$ cat config.mk
export PLATFORM = ihp-sg13g2
export DESIGN_NAME = stream_rr_arbiter_flat
export DESIGN_NICKNAME = d
export VERILOG_FILES = /design/src/rtl/stream_arb_if.sv /design/src/rtl/stream_rr_arbiter.sv /design/src/flat_wrapper.sv
export SDC_FILE = /design/constraint.sdc
export NUM_CORES = 1
export LEC_CHECK = 0
export BUFFER_PORTS_ARGS = -buffer_cell sg13g2_buf_2
export CAP_MARGIN = 20
export CORE_ASPECT_RATIO = 1.5
export CORE_MARGIN = 20
export CORE_UTILIZATION = 35
export CTS_CLUSTER_SIZE = 8
export DETAILED_ROUTE_END_ITERATION = 6
export SKIP_LAST_GASP = 1
export SYNTH_ARGS = -nofsm -noshare
export SYNTH_HDL_FRONTEND = slang
export SYNTH_SLANG_ARGS = --single-unit
export TNS_END_PERCENT = 20
$ cat constraint.sdc
create_clock -name clk -period 1.5 [get_ports clk]
set_input_delay 0.45 -clock clk [delete_from_list [all_inputs] [get_ports clk]]
set_output_delay 0.45 -clock clk [all_outputs]
set_load 0.05 [all_outputs]
$ cat src/rtl/stream_arb_if.sv
// Valid/ready bundle between NREQ requesters, the round-robin arbiter and one downstream consumer.
// slave: arbiter side; master: environment side (requesters plus consumer).
interface stream_arb_if #(
    parameter int unsigned NREQ   = 4,
    parameter int unsigned DWIDTH = 8,
    parameter int unsigned IDW    = $clog2(NREQ)
);
    logic [NREQ*DWIDTH-1:0] i_data;
    logic [NREQ-1:0]        i_valid;
    logic [NREQ-1:0]        i_last;
    logic [NREQ-1:0]        o_ready;
    logic [DWIDTH-1:0]      o_data;
    logic                   o_last;
    logic [IDW-1:0]         o_id;
    logic                   o_valid;
    logic                   i_ready;

    modport slave (
        input  i_data, i_valid, i_last, i_ready,
        output o_ready, o_data, o_last, o_id, o_valid
    );

    modport master (
        output i_data, i_valid, i_last, i_ready,
        input  o_ready, o_data, o_last, o_id, o_valid
    );
endinterface

$ cat src/rtl/stream_rr_arbiter.sv
// Round-robin arbiter merging NREQ valid/ready streams into one registered output via a main+skid stage.
// STREAM_ARB_LOCK_EN: hold the grant for a whole packet (through i_last) instead of re-arbitrating per beat.
module stream_rr_arbiter #(
    parameter int unsigned NREQ   = 4,
    parameter int unsigned DWIDTH = 8
) (
    input logic             clk,
    input logic             rstn,
    stream_arb_if.slave     bus
);
    localparam int unsigned IDW = $clog2(NREQ);

    typedef struct packed {
        logic [DWIDTH-1:0] data;
        logic              last;
        logic [IDW-1:0]    id;
    } beat_t;

    beat_t          main_q, main_d;
    beat_t          skid_q, skid_d;
    logic           main_vld_q, main_vld_d;
    logic           skid_vld_q, skid_vld_d;
    logic [IDW-1:0] ptr_q, ptr_d;

    logic [IDW-1:0] rr_gnt_c;
    logic           rr_vld_c;
    logic [IDW-1:0] gnt_c;
    logic           gnt_vld_c;
    logic [NREQ-1:0] ready_c;
    logic           accept_c;
    logic           drain_c;
    logic           adv_c;
    logic [IDW-1:0] ptr_next_c;
    beat_t          beat_c;

    // Search from ptr upward, wrapping modulo NREQ; first valid requester wins.
    always_comb begin
        int unsigned idx;
        rr_gnt_c = '0;
        rr_vld_c = 1'b0;
        idx      = 0;
        for (int unsigned i = 0; i < NREQ; i++) begin
            idx = 32'(ptr_q) + i;
            if (idx >= NREQ) idx = idx - NREQ;
            if (!rr_vld_c && bus.i_valid[IDW'(idx)]) begin
                rr_vld_c = 1'b1;
                rr_gnt_c = IDW'(idx);
            end
        end
    end

`ifdef STREAM_ARB_LOCK_EN
    typedef enum logic {ARB, LOCK} state_e;

    state_e         state_q, state_d;
    logic [IDW-1:0] lock_id_q, lock_id_d;

    // While locked the grant ignores i_valid, so the owner may pause mid-packet.
    always_comb begin
        gnt_c     = rr_gnt_c;
        gnt_vld_c = rr_vld_c;
        if (state_q == LOCK) begin
            gnt_c     = lock_id_q;
            gnt_vld_c = 1'b1;
        end
    end

    always_comb begin
        state_d   = state_q;
        lock_id_d = lock_id_q;
        adv_c     = accept_c && beat_c.last;
        if (accept_c) begin
            if (beat_c.last) begin
                state_d = ARB;
            end else begin
                state_d   = LOCK;
                lock_id_d = gnt_c;
            end
        end
    end

    always_ff @(posedge clk) begin
        if (!rstn) begin
            state_q   <= ARB;
            lock_id_q <= '0;
        end else begin
            state_q   <= state_d;
            lock_id_q <= lock_id_d;
        end
    end
`else
    always_comb begin
        gnt_c     = rr_gnt_c;
        gnt_vld_c = rr_vld_c;
        adv_c     = accept_c;
    end
`endif

    // Ready depends only on registered skid occupancy, never on i_ready.
    always_comb begin
        ready_c = '0;
        if (rstn && gnt_vld_c && !skid_vld_q) ready_c[gnt_c] = 1'b1;
    end

    assign bus.o_ready = ready_c;

    always_comb begin
        accept_c    = bus.i_valid[gnt_c] && ready_c[gnt_c];
        drain_c     = main_vld_q && bus.i_ready;
        beat_c.data = bus.i_data[32'(gnt_c) * DWIDTH +: DWIDTH];
        beat_c.last = bus.i_last[gnt_c];
        beat_c.id   = gnt_c;
        ptr_next_c  = (gnt_c == IDW'(NREQ - 1)) ? '0 : gnt_c + IDW'(1);
    end

    always_comb begin
        ptr_d = ptr_q;
        if (adv_c) ptr_d = ptr_next_c;
    end

    // Skid refills main on drain; accepts only happen while skid is empty.
    always_comb begin
        main_d     = main_q;
        main_vld_d = main_vld_q;
        skid_d     = skid_q;
        skid_vld_d = skid_vld_q;
        if (drain_c) main_vld_d = 1'b0;
        if (drain_c && skid_vld_q) begin
            main_d     = skid_q;
            main_vld_d = 1'b1;
            skid_vld_d = 1'b0;
        end
        if (accept_c) begin
            if (!main_vld_q || drain_c) begin
                main_d     = beat_c;
                main_vld_d = 1'b1;
            end else begin
                skid_d     = beat_c;
                skid_vld_d = 1'b1;
            end
        end
    end

    always_ff @(posedge clk) begin
        if (!rstn) begin
            main_q     <= '0;
            skid_q     <= '0;
            main_vld_q <= 1'b0;
            skid_vld_q <= 1'b0;
            ptr_q      <= '0;
        end else begin
            main_q     <= main_d;
            skid_q     <= skid_d;
            main_vld_q <= main_vld_d;
            skid_vld_q <= skid_vld_d;
            ptr_q      <= ptr_d;
        end
    end

    assign bus.o_data  = main_q.data;
    assign bus.o_last  = main_q.last;
    assign bus.o_id    = main_q.id;
    assign bus.o_valid = main_vld_q;

endmodule

$ cat src/flat_wrapper.sv
// flat-port wrapper written by rule: the top's interface ports become plain ports
module stream_rr_arbiter_flat 
#(
    parameter int unsigned NREQ   = 4,
    parameter int unsigned DWIDTH = 8
)
  (clk, rstn, bus_i_data, bus_i_valid, bus_i_last, bus_i_ready, bus_o_ready, bus_o_data, bus_o_last, bus_o_id, bus_o_valid);
  stream_arb_if #(.NREQ(NREQ), .DWIDTH(DWIDTH)) bus_i ();
  input logic clk;
  input logic rstn;
  input wire logic [$bits(bus_i.i_data)-1:0] bus_i_data;
  input wire logic [$bits(bus_i.i_valid)-1:0] bus_i_valid;
  input wire logic [$bits(bus_i.i_last)-1:0] bus_i_last;
  input wire logic [$bits(bus_i.i_ready)-1:0] bus_i_ready;
  output wire logic [$bits(bus_i.o_ready)-1:0] bus_o_ready;
  output wire logic [$bits(bus_i.o_data)-1:0] bus_o_data;
  output wire logic [$bits(bus_i.o_last)-1:0] bus_o_last;
  output wire logic [$bits(bus_i.o_id)-1:0] bus_o_id;
  output wire logic [$bits(bus_i.o_valid)-1:0] bus_o_valid;
  assign bus_i.i_data = bus_i_data;
  assign bus_i.i_valid = bus_i_valid;
  assign bus_i.i_last = bus_i_last;
  assign bus_i.i_ready = bus_i_ready;
  assign bus_o_ready = bus_i.o_ready;
  assign bus_o_data = bus_i.o_data;
  assign bus_o_last = bus_i.o_last;
  assign bus_o_id = bus_i.o_id;
  assign bus_o_valid = bus_i.o_valid;
  stream_rr_arbiter #(.NREQ(NREQ), .DWIDTH(DWIDTH)) u_core (.clk(clk), .rstn(rstn), .bus(bus_i));
endmodule
Word level (Yosys, flattened, before mapping) --
Cells that the tools add are included.
Operators by class: $add $sub $neg 8, bitwise gates (word level) 1, $lt $le $gt $ge 10, muxes and demuxes 40, reductions and logical operators 16, equality and inequality tests 1, shift operators 1
Operators by type and width (count):
- $mux 11 | 3
- $shiftx 32x6->8 | 1
- $mux 1 | 19
- $mux 2 | 9
- $lt 2x3->1 const B | 5
- $bmux 1 s2 | 7
- $ge 3x3->1 const B | 3
- $logic_and 1x1->1 | 9
- $sub 2x1->2 const B | 4
- $add 2x2->3 const B | 2
- $logic_not 1->1 | 5
- $mux 4 | 1
- $add 2x1->3 const B | 1
- $ge 2x3->1 const B | 1
- $add 2x1->2 const B | 1
- $demux 1 s2 | 1
- $eq 2x2->1 const B | 1
- $ge 2x1->1 const B | 1
- $reduce_and 2->1 | 1
- $logic_or 1x1->1 | 1
- $not 1->1 | 1
Storage, ports and cells: logic and storage cells 86, bits of input ports 43, output and inout port bits 16, register bits 26

Depth between registers and ports, before layout --
Gate-level depths: netlist (run 1).
word-level depth 23, depth in mapped cells 6, depth with buffers taken out 5

Least setup slack after synthesis (run 1) --
OpenSTA, ideal clock, no wires.
kind input port to output port, start point in bus_i_valid[0], end point out bus_o_ready[3], slack -557 ps, stages on the path 5, buffers on the path 1, data arrival time 1607 ps, data required time 1050 ps, path through mux2_1 -> a22oi_1 -> nand2_1 -> buf_2 -> nor4_1
On the way: longest elaborated chain between the ends 17, elaborated cells between the ends (all ways) 30, classes of those cells 2 x order compare; 19 x mux; 9 x reduce/logical
RTL lines:
- from (decl) | line flat_wrapper.sv:12 | input wire logic [$bits(bus_i.i_valid)-1:0] bus_i_valid;
- $bmux 1 s2 | line stream_rr_arbiter.sv:45 | if (!rr_vld_c && bus.i_valid[IDW'(idx)]) begin
- $mux 1 (implied by the code) | line stream_rr_arbiter.sv:45
- $mux 1 | line stream_rr_arbiter.sv:45
- $logic_not 1->1 | line stream_rr_arbiter.sv:45
- $logic_and 1x1->1 | line stream_rr_arbiter.sv:45
- $mux 1 | line stream_rr_arbiter.sv:45
- $logic_not 1->1 | line stream_rr_arbiter.sv:45
- $logic_and 1x1->1 | line stream_rr_arbiter.sv:45
- $mux 1 | line stream_rr_arbiter.sv:45
- $logic_not 1->1 | line stream_rr_arbiter.sv:45
- $logic_and 1x1->1 | line stream_rr_arbiter.sv:45
- $mux 2 | line stream_rr_arbiter.sv:45
- $lt 2x3->1 (implied by the code) / $ge 2x1->1 (equally long branches) | line stream_rr_arbiter.sv:102 | if (rstn && gnt_vld_c && !skid_vld_q) ready_c[gnt_c] = 1'b1;
- $logic_and 1x1->1 (implied by the code) | line stream_rr_arbiter.sv:102
- $mux 1 (implied by the code) | line stream_rr_arbiter.sv:102
- $demux 1 s2 | line stream_rr_arbiter.sv:102
- $mux 4 * | line stream_rr_arbiter.sv:102
- to (decl) | line flat_wrapper.sv:15 | output wire logic [$bits(bus_i.o_ready)-1:0] bus_o_ready;
Mark *: on every way between the ends. The rest lies on a longest branch, timed or not. The select of a mux whose other input is x is not followed.

Worst setup path in the final report (run 1) --
start point in bus_i_valid[0], end point out bus_o_ready[2]
The elaborated chain is that of the path after synthesis.

==> impl_results.md, run 1 <==
- Initial core utilization: ~37%
- Post-detail-place hpwl: 5860 um
- Via count: 1555
- Period utilisation layout: 106.9%
- Count of input and output buffers: 58
- RSZ-0062 raised after global routing: yes
- Synth area leaders: dfrbpq_1, mux4_1, mux2_1
- CTS tree: built
- Post-synth top area cell: dfrbpq_1
- Count leader, synth: inv_1
- Pre-CTS setup slack: -207.2 ps
- Max-cap violation count: 0
- # rows: 29
- Metal4 routed WL: approximately 76 um
- Wirelength per Cell: 23.32 um
- Setup crit start kind: primary input
- Die height: 154.9 um
- Status: complete, but fails checks
- Metal3 WL: about 2600 um
- Fin nets: 342
- Required @ worst endpoint: 1050 ps
- Failing checks: setup timing
- Unique masters post-synth: 29
- Max incr delay on CP: between 150 and 200 ps
- Setup ws final: -103.5 ps
- Post-Synthesis Cells: between 150 and 200
- Setup Skew: 6.571 ps
- Util after Layout: between 50 and 60%
- CP Buf/Inv Count: 2
- CTS Sinks: 26
- Most frequent cells after synthesis: inv_1, dfrbpq_1, o21ai_1
- Clock latency on the worst-skew pair: roughly 200 ps
- Post-Syn Area: 0.003081 sq mm
- Longest Clk Path Bufs: 2
- Tap Cells: 0
- Core area: roughly 0.0084 sq mm
- Post-synthesis sequential area ratio: 41.35%
- Synth top area share: roughly two fifths
- CP endpoint kind: primary output
- CP arrival: about 1200 ps
- WL Metal2: approximately 4300 um
- N_diodes: 0
- Fill count: 513
- Pin count of the biggest net entering global routing: 9
- Final setup TNS: -389.3 ps
- Layout cell share with drive strength beyond 1: 27.09%
- H-tree depth: 2
- Worst-path maximum fanout: 5
- Pwr per Cell Area: approximately 430 mW/mm^2
- Crit path cell chain: buf_16 > mux2_1 > a22oi_1 > and2_2 > nor4_2 > buf_8
- Endpoints failing setup: 4
- Worst vdd ir: between 3 and 4 mV
- Starting DRT DRC Count: 71
- Drt first pass iters: 4
- Initial antenna violation count: 0
- Placer Congestion: between 0.5 and 0.6
- R2R setup slack: around 100 ps
- Top_reg_cell synth: dfrbpq_1
- Vias in the first global route: 1679
- Hold WC Path Type: reg2reg
- Normalized max-slew margin: about nine tenths
- Routed WL: between 6000 and 7000 um
- Synthesized flop and latch total: 26
- CTS root buffer: buf_4
- Die W: 116.6 um
- Area grow syn2layout: 36.45%
- Final Slew Violations: 0
- I/O pin total: about 60
- Worst slew pin tran: approximately 290 ps
- First-pass GRT wire length: 10790 um
- Synth Area per Inst: between 15 and 20 sq um
- Hold WS: around 290 ps
- Avg Vias per Cell: 5.201
- Drt drc: 0
- Die area: 0.01806 sq mm
- Pins over their fanout limit: 0
- Grt ovf: 0
- Fmax: around 620 MHz
- Slowest cell on crit path: nor4_2
- GRT Overall Usage: under 10%
- Warnings, synthesis: 1
- Total power: approximately 1.8 mW
- Remaining antenna violation count: 0
- Post-route minimum period: between 1500 and 2000 ps
- CTS clk-pin slew, worst paths: around 40 ps
- Cts bufs inserted: 5
- LEAKAGE: 279.5 nW
- Top Family by Delay on Critical Path: simple AND/OR/NAND/NOR gates
- Final hold vios: 0
- Crit path kind: in2out
[metrics by stage]
step	cells	cell area (sq um)
floorplan	209	3302
global placement	289	3983
detailed placement	289	3983
CTS	299	4204
global route	299	4204
finish	299	4204
[cell usage in the layout, fill, tap and decap left out, types with 4 or more instances in the layout]
cell,synthesis,final
dfrbpq_1,26,25
buf_1,5,31
buf_4,0,8
nor2_1,5,5
a221oi_1,5,5
tiehi,1,26
mux4_1,9,9
inv_1,27,29
o21ai_1,17,17
a22oi_1,7,7
nand3_1,8,8
buf_2,3,54
and2_1,6,6
mux2_1,15,15
nand2_1,7,4
nand2_2,1,4
nor2b_1,10,10
a21oi_1,13,13
[power breakdown]
| group | switching, mW | internal, mW |
|---|---|---|
| Combinational | 0.254 | 0.234 |
| Clock | 0.149 | 0.127 |
| Sequential | 0.0227 | 1.01 |
| Total | 0.426 | 1.37 |
[flip-flops by register name, summed over array words and instances (netlist names)]
register            flops
u_core.bus.o_last       1
u_core.ptr_q            2
u_core.bus.o_data       8
u_core.skid_q          11
u_core.bus.o_valid      1
u_core.skid_vld_q       1
u_core.bus.o_id         2
[layer usage]
metal / up-vias / share of wire [%] / GRT usage [%]
Metal1: 879 / - / -
Metal2: 656 / 62 / 16.02
Metal3: 20 / 37 / 7.116
Metal4: 0 / 1.1 / 0.05305
Metal5: - / 0 / 0
[cell families (layout without fill, tap and decap cells)]
group           Yosys count  in the layout  synth area share, %
compound gates           43             43                14.07
xor+xnor                  1              1               0.4712
buf+inv                  38            128                8.599
flops                    26             26                41.35
mux                      24             24                19.97
other cells               1             26               0.2356
simple gates             51             51                15.31
[worst min-delay path, cell delays in order, from the launching register on]
cell	delay, ps
dfrbpq_1	180
nand3_1	40
o21ai_1	40
[worst paths after layout]
kind,start,end,cells after the start
hold reg to reg,u_core.skid_q[10],u_core.skid_q[10],2
setup / recovery,bus_i_valid[0],bus_o_ready[2],6
setup reg to reg,u_core.ptr_q[1],u_core.skid_q[2],7
hold / removal,u_core.skid_q[10],u_core.skid_q[10],2
[what timing repair did]
action / in CTS / in global routing
pin swaps: 5 / 0
cloned: 0 / 0
hold buffers: 0 / 0
gates resized for setup: 12 / 0
setup buffers: 3 / 0
hold endpoints to repair: 0 / 0
endpoints found under the setup margin: 4 / 4
[cell type report]
class                           instances  area [sq um]  area share (%)
Clock buffer                            5         72.58           1.726
Clock inverter                          2         10.89          0.2590
Timing Repair Buffer                   93         919.9           21.88
Tie cell                               26         188.7           4.489
Multi-Input combinational cell        119          1582           37.63
Inverter                               28         154.2           3.669
Sequential cell                        26          1276           30.34
Note: power is estimated with default switching activity, not from simulation.
==> inputs of run 2 (changes only) <==
--- a/config.mk
+++ b/config.mk
@@ -5,8 +5,8 @@
 export SDC_FILE = /design/constraint.sdc
 export NUM_CORES = 1
 export LEC_CHECK = 0
+export ABC_AREA = 1
 export BUFFER_PORTS_ARGS = -buffer_cell sg13g2_buf_2
-export CAP_MARGIN = 20
 export CORE_ASPECT_RATIO = 1.5
 export CORE_MARGIN = 20
 export CORE_UTILIZATION = 35
==> constraint.sdc (replaced) <==
create_clock -name clk -period 1.5 [get_ports clk]
set_input_delay 0.45 -clock clk [delete_from_list [all_inputs] [get_ports clk]]
set_output_delay 0.45 -clock clk [all_outputs]
set_load 0.1 [all_outputs]
==> run 2 against run 1 <==
Net effect:
- the flow still finishes with violations (setup timing)
- final cell count rose by 37%
- critical path depth rose by 4
- first-iteration DRC count grew 110%
- count of clock-buffer cells in the layout unchanged
==> impl_results.md, run 2 <==
- Count of input and output buffers: 58
- # rows: 31
- Worst-path maximum fanout: 8
- CP endpoint kind: primary output
- LEAKAGE: roughly 300 nW
- Pin count of the biggest net entering global routing: 9
- Warnings, synthesis: 1
- Pint: about 2.3 mW
- CP Buf/Inv Count: 3
- CTS root buffer: buf_4
- Pins over their fanout limit: 0
- Core area: ~0.0094 sq mm
- CTS tree: built
- Area grow syn2layout: 45.80%
- Most frequent cells in the layout: buf_2, nand3_1, buf_1, nand2_1, tiehi
- NetSw: approximately 1.7 mW
- Most frequent cells after synthesis: nand2_1, nand3_1, dfrbpq_1
- Top_reg_cell synth: dfrbpq_1
- Max incr delay on CP: between 200 and 250 ps
- Sw Share: a little over two fifths
- Worst vdd ir: between 9 and 10 mV
- Post-synthesis sequential area ratio: 37.34%
- Die height: between 150 and 200 um
- Initial core utilization: a little over a third
- Hold path depth: 2
- R2R Path Start: u_core.ptr_q[0]
- Largest register FFs: 11
- Biggest register: u_core.skid_q
- FF+latch area: approximately 0.0013 sq mm
- Final hold vios: 0
- Drt drc: 0
- Most used cell, CP: nand2_2
- Crit path cell chain: buf_8 > xor2_1 > nand2_2 > nand2_1 > nand2_2 > nand3_1 > nand2_2 > buf_1 > nor3_2 > buf_16
- Setup Skew: 4.334 ps
- Avg Vias per Cell: ~5.2
- Post-Synthesis Cells: around 270
- Synth Area per Inst: between 10 and 15 sq um
- Endpoints failing setup: 23
- Vias in the first global route: ~2100
- Clock latency on the worst-skew pair: about 200 ps
- Hold path startpoint: u_core.bus.o_id[1]
- Final setup TNS: -3351 ps
- Pwr per Cell Area: between 800 and 900 mW/mm^2
- Layout cell share with drive strength beyond 1: 34.72%
- Slowest cell on crit path: dfrbpq_2
- CTS Hold Bufs: 0
- Drt first pass iters: 4
- Fin nets: ~450
- Clk pwr share: ~7.0%
- Fmax: approximately 540 MHz
- Setup crit start kind: register
- Normalized max-slew margin: 91.13%
- Sequential Power Share: 28.7%
- Synth top area share: 37.34%
- Initial antenna violation count: 0
- I/O pin total: a little under 60
- Placer Congestion: 0.5034
- CTS clk-pin slew, worst paths: approximately 50 ps
- Synthesized flop and latch total: 26
- Post-Syn Area: roughly 0.0034 sq mm
- Failing checks: setup timing
- Reg2reg end: u_core.bus.o_data[3]
- R2R depth: 15
- Remaining antenna violation count: 0
- Period utilisation layout: 123.3%
- Top Family by Delay on Critical Path: simple AND/OR/NAND/NOR gates
- Via count: around 2100
- CTS Sinks: 26
- Setup ws final: -348.8 ps
- H-tree depth: 2
- Unique masters post-synth: 28
- Post-route minimum period: ~1800 ps
- Count leader, synth: nand2_1
- GRT Overall Usage: 6.334%
- CP arrival: between 1000 and 1500 ps
- Final Cell Area: roughly 0.0050 sq mm
- Wirelength per Cell: between 20 and 25 um
- Final Slew Violations: 0
- Die area: between 0.015 and 0.02 sq mm
- Routed WL: a little under 9000 um
- Hold WC Path Type: reg2reg
- Required @ worst endpoint: about 1100 ps
- Max-cap violation count: 0
- N_diodes: 0
- Die W: 120.6 um
- Multi-input logic area: just under 0.002 sq mm
- Area after DPL: 0.004612 sq mm
- Gate power share: 64.3%
- Post-synth top area cell: dfrbpq_1
- Starting DRT DRC Count: ~150
- RSZ-0062 raised after global routing: yes
- R2R setup slack: -200 ps
- Crit path kind: reg2out
- Most common cell after layout, fill and taps aside: buf_2
- Cts bufs inserted: 5
- Worst slew pin tran: ~220 ps
- Hold path endpoint: u_core.bus.o_id[1]
- First-pass GRT wire length: 13640 um
- Post-detail-place hpwl: around 7100 um
- Tap Cells: 0
- Synth area leaders: dfrbpq_1, nand3_1, nand2_1
- Status: complete, but fails checks
- Fill count: a little under 600
- Longest Clk Path Bufs: 2
- Grt ovf: 0
[run 2: stage by stage]
stage	util (%)	cells	setup WS [ps]	hold slack [ps]	total power, mW
final	52.95	409	-348.8	323.1	4.018
after detailed placement	49.10	392	-349.1	309.9	3.434
after global routing	52.95	409	-434.7	350.6	4.274
after floorplan	-	293	-446.3	297.3	2.761
after global placement	49.10	392	-316.1	311.4	3.412
after CTS	52.35	413	-336.8	325.5	3.869
[run 2: logic make-up (layout without fill, tap and decap cells)]
| kind of cell | after synthesis | count (layout) | share of synthesized area [%] |
|---|---|---|---|
| buffers and inverters | 35 | 151 | 9.043 |
| other | 1 | 26 | 0.2128 |
| xor gates and xnor gates | 2 | 2 | 0.8511 |
| DFF | 26 | 26 | 37.34 |
| and+or+nand+nor | 153 | 153 | 38.09 |
| AOI/OAI and AO/OA | 51 | 51 | 14.47 |
[run 2: layout make-up]
class                   instances  share of cell area, %
clock buffers                   5                  1.459
multi-input cells             206                  39.22
tie cells                      26                  3.794
clock inverters                 2                 0.2189
flip-flops and latches         26                  25.65
inverters                      20                  2.663
repair buffers                124                  27.00
[run 2: how the worst max path moves through the flow]
stage	start	depth (start not counted)	slack, ps	to
after floorplan	bus_i_valid[2]	10	-450	bus_o_ready[1]
after global placement	bus_i_valid[2]	10	-320	bus_o_ready[1]
after detailed placement	bus_i_valid[3]	12	-350	u_core.skid_q[8]
after CTS	u_core.ptr_q[0]	8	-340	bus_o_ready[1]
after global routing	u_core.ptr_q[0]	8	-430	bus_o_ready[1]
final	u_core.ptr_q[0]	10	-350	bus_o_ready[3]
[run 2: timing repair]
item,in CTS,in global routing
endpoints found under the hold margin,0,0
pin swaps,25,16
setup buffers,14,5
setup endpoints to repair,24,27
resized for setup,23,19
[run 2: per-layer routing]
metal	routed length (um)	GRT usage, %	vias to the layer above	share of wire [%]
Metal1	-	-	1170	-
Metal2	5484	19.17	910	62
Metal3	2995	7.465	50	34
Metal4	316	0	0	3.6
Metal5	0	0	-	0
[run 2: worst min-delay path: stages, from the launching register on]
cell,delay [ps]
dfrbpq_1,190
nand2_1,40
a21oi_1,60
[run 2: power groups by stage]
stage / logic [mW] / registers (mW) / clock network [mW]
2_1_floorplan: 1.34 / 1.42 / 0
3_3_place_gp: 2.25 / 1.16 / 0
3_5_place_dp: 2.27 / 1.17 / 0
4_1_cts: 2.43 / 1.16 / 0.286
5_1_grt: 2.80 / 1.16 / 0.309
6_report: 2.58 / 1.15 / 0.280
==> inputs of run 3 (changes only) <==
--- a/config.mk
+++ b/config.mk
@@ -6,7 +6,7 @@
 export NUM_CORES = 1
 export LEC_CHECK = 0
 export ABC_AREA = 1
-export BUFFER_PORTS_ARGS = -buffer_cell sg13g2_buf_2
+export BUFFER_PORTS_ARGS = -buffer_cell sg13g2_buf_4
 export CORE_ASPECT_RATIO = 1.5
 export CORE_MARGIN = 20
 export CORE_UTILIZATION = 35
==> constraint.sdc (replaced) <==
create_clock -name clk -period 1.8 [get_ports clk]
set_input_delay 0.54 -clock clk [delete_from_list [all_inputs] [get_ports clk]]
set_output_delay 0.54 -clock clk [all_outputs]
set_load 0.005 [all_outputs]
==> run 3 against run 2 <==
Net effect:
- the flow still finishes with violations (setup timing)
- final cell count shrank 2.0%
- count of clock-buffer cells in the layout did not move
- sequential power shrank 15%
- routed wire length grew 0.50%
- hold slack gained 3.3 ps
- first-iteration DRC count is 1.3% higher
- clock skew up 2.7 ps
==> impl_results.md, run 3 (synthesized netlist as in run 2, its figures left out) <==
- Status: complete, but fails checks
- Failing checks: setup timing
- Die area: just under 0.02 sq mm
- Final Slew Violations: 0
- Endpoints failing setup: 4
- Remaining antenna violation count: 0
- Required @ worst endpoint: 1260 ps
- Multi-input logic area: about 0.0019 sq mm
- FF+latch area: ~0.0013 sq mm
- Crit path kind: in2out
- Die height: 160.9 um
- Pin count of the biggest net entering global routing: 9
- Vias in the first global route: approximately 2100
- Util after Layout: 53.45%
- Drt first pass iters: 4
- Initial antenna violation count: 0
- Pins over their fanout limit: 0
- Max-cap violation count: 0
- Fmax: 506.3 MHz
- First-pass GRT wire length: roughly 14000 um
- CP endpoint kind: primary output
- LEAKAGE: between 300 and 400 nW
- Pwr per Cell Area: 564.9 mW/mm^2
- Pre-CTS setup slack: -177.4 ps
- Longest Clk Path Bufs: 2
- Total power: roughly 2.8 mW
- CP arrival: ~1400 ps
- Worst-path maximum fanout: 3
- Wirelength per Cell: 22.04 um
- CTS root buffer: buf_4
- Avg Vias per Cell: between 5 and 6
- Layout cell share with drive strength beyond 1: 32.92%
- Post-detail-place hpwl: between 7000 and 8000 um
- Cts bufs inserted: 5
- Largest register FFs: 11
- Biggest register: u_core.skid_q
- Hold WS: roughly 330 ps
- Normalized max-slew margin: ~91%
- I/O pin total: 59
- H-tree depth: 2
- Starting DRT DRC Count: about 150
- Fill count: between 500 and 600
- Final hold vios: 0
- Initial core utilization: about 36%
- CTS Sinks: 26
- Core area: between 0.009 and 0.01 sq mm
- Most frequent cells in the layout: buf_4, nand3_1, nand2_1, buf_1, tiehi
- CTS tree: built
- Period utilisation layout: 109.7%
- Worst slew pin tran: 218.8 ps
- RSZ-0062 raised after global routing: yes
- Via count: 2141
- Clock latency on the worst-skew pair: 200 ps
- Grt ovf: 0
- GRT Overall Usage: ~6.6%
- Drt drc: 0
- CTS Hold Bufs: 0
- # rows: 31
- Die W: around 120 um
- CTS clk-pin slew, worst paths: around 50 ps
- Hold WC Path Type: reg2reg
- Fin nets: between 400 and 500
- Setup ws final: -175.0 ps
- Setup crit start kind: primary input
- Post-route minimum period: 1975 ps
- Area grow syn2layout: 47.18%
- Tap Cells: 0
- R2R setup slack: around 80 ps
- Placer Congestion: ~0.5
- Final setup TNS: -614.6 ps
- N_diodes: 0
- Routed WL: 8839 um
- Worst vdd ir: about 6.3 mV
- Most common cell after layout, fill and taps aside: buf_4
- Count of input and output buffers: 58
- Setup Skew: just over 7 ps
[run 3: area by class of cell]
cell class / instances / area share, %
tie: 26 / 3.759
inverter: 20 / 2.602
clock inverter: 2 / 0.2168
timing repair buffer: 116 / 28.33
sequential: 26 / 25.41
multi-input combinational: 206 / 38.24
clock buffer: 5 / 1.446
[run 3: path summary, 6_finish.rpt]
path	depth (start not counted)	to	from
setup / recovery	12	bus_o_ready[1]	bus_i_valid[3]
hold / removal	2	u_core.bus.o_id[1]	u_core.bus.o_id[1]
setup reg to reg	14	u_core.bus.o_data[3]	u_core.ptr_q[0]
hold reg to reg	2	u_core.bus.o_id[1]	u_core.bus.o_id[1]
[run 3: what timing repair did]
action | 4_1_cts | 5_1_grt
endpoints found under the setup margin | 5 | 23
pin swaps | 7 | 12
gates resized for setup | 27 | 24
setup buffers | 9 | 7
[run 3: layer usage]
metal   up-vias  wire, um  global-route usage, %
Metal5        -         0                      0
Metal4        0       256                      0
Metal3       40      2814                  7.465
Metal2      948      5768                  20.23
Metal1     1153         -                      -
[run 3: per-stage QoR]
stage / cell area [sq um] / instances
finish: 5020 / 401
CTS: 4879 / 396
floorplan: 3593 / 293
global placement: 4605 / 380
global route: 5020 / 401
detailed placement: 4605 / 380
[run 3: critical path: stages]
cell	delay [ps]
buf_4	70
inv_2	30
nand2_1	40
nand2_2	60
nand2_2	40
buf_1	70
nand3_1	100
nand3_1	70
nand2_2	90
buf_8	90
nor3_2	100
buf_4	130
[run 3: report_power, final]
part / switching (mW) / total, mW / internal, mW
sequential: 0.0489 / 0.972 / 0.923
clock: 0.127 / 0.234 / 0.106
combinational: 0.904 / 1.63 / 0.727
total: 1.08 / 2.84 / 1.76
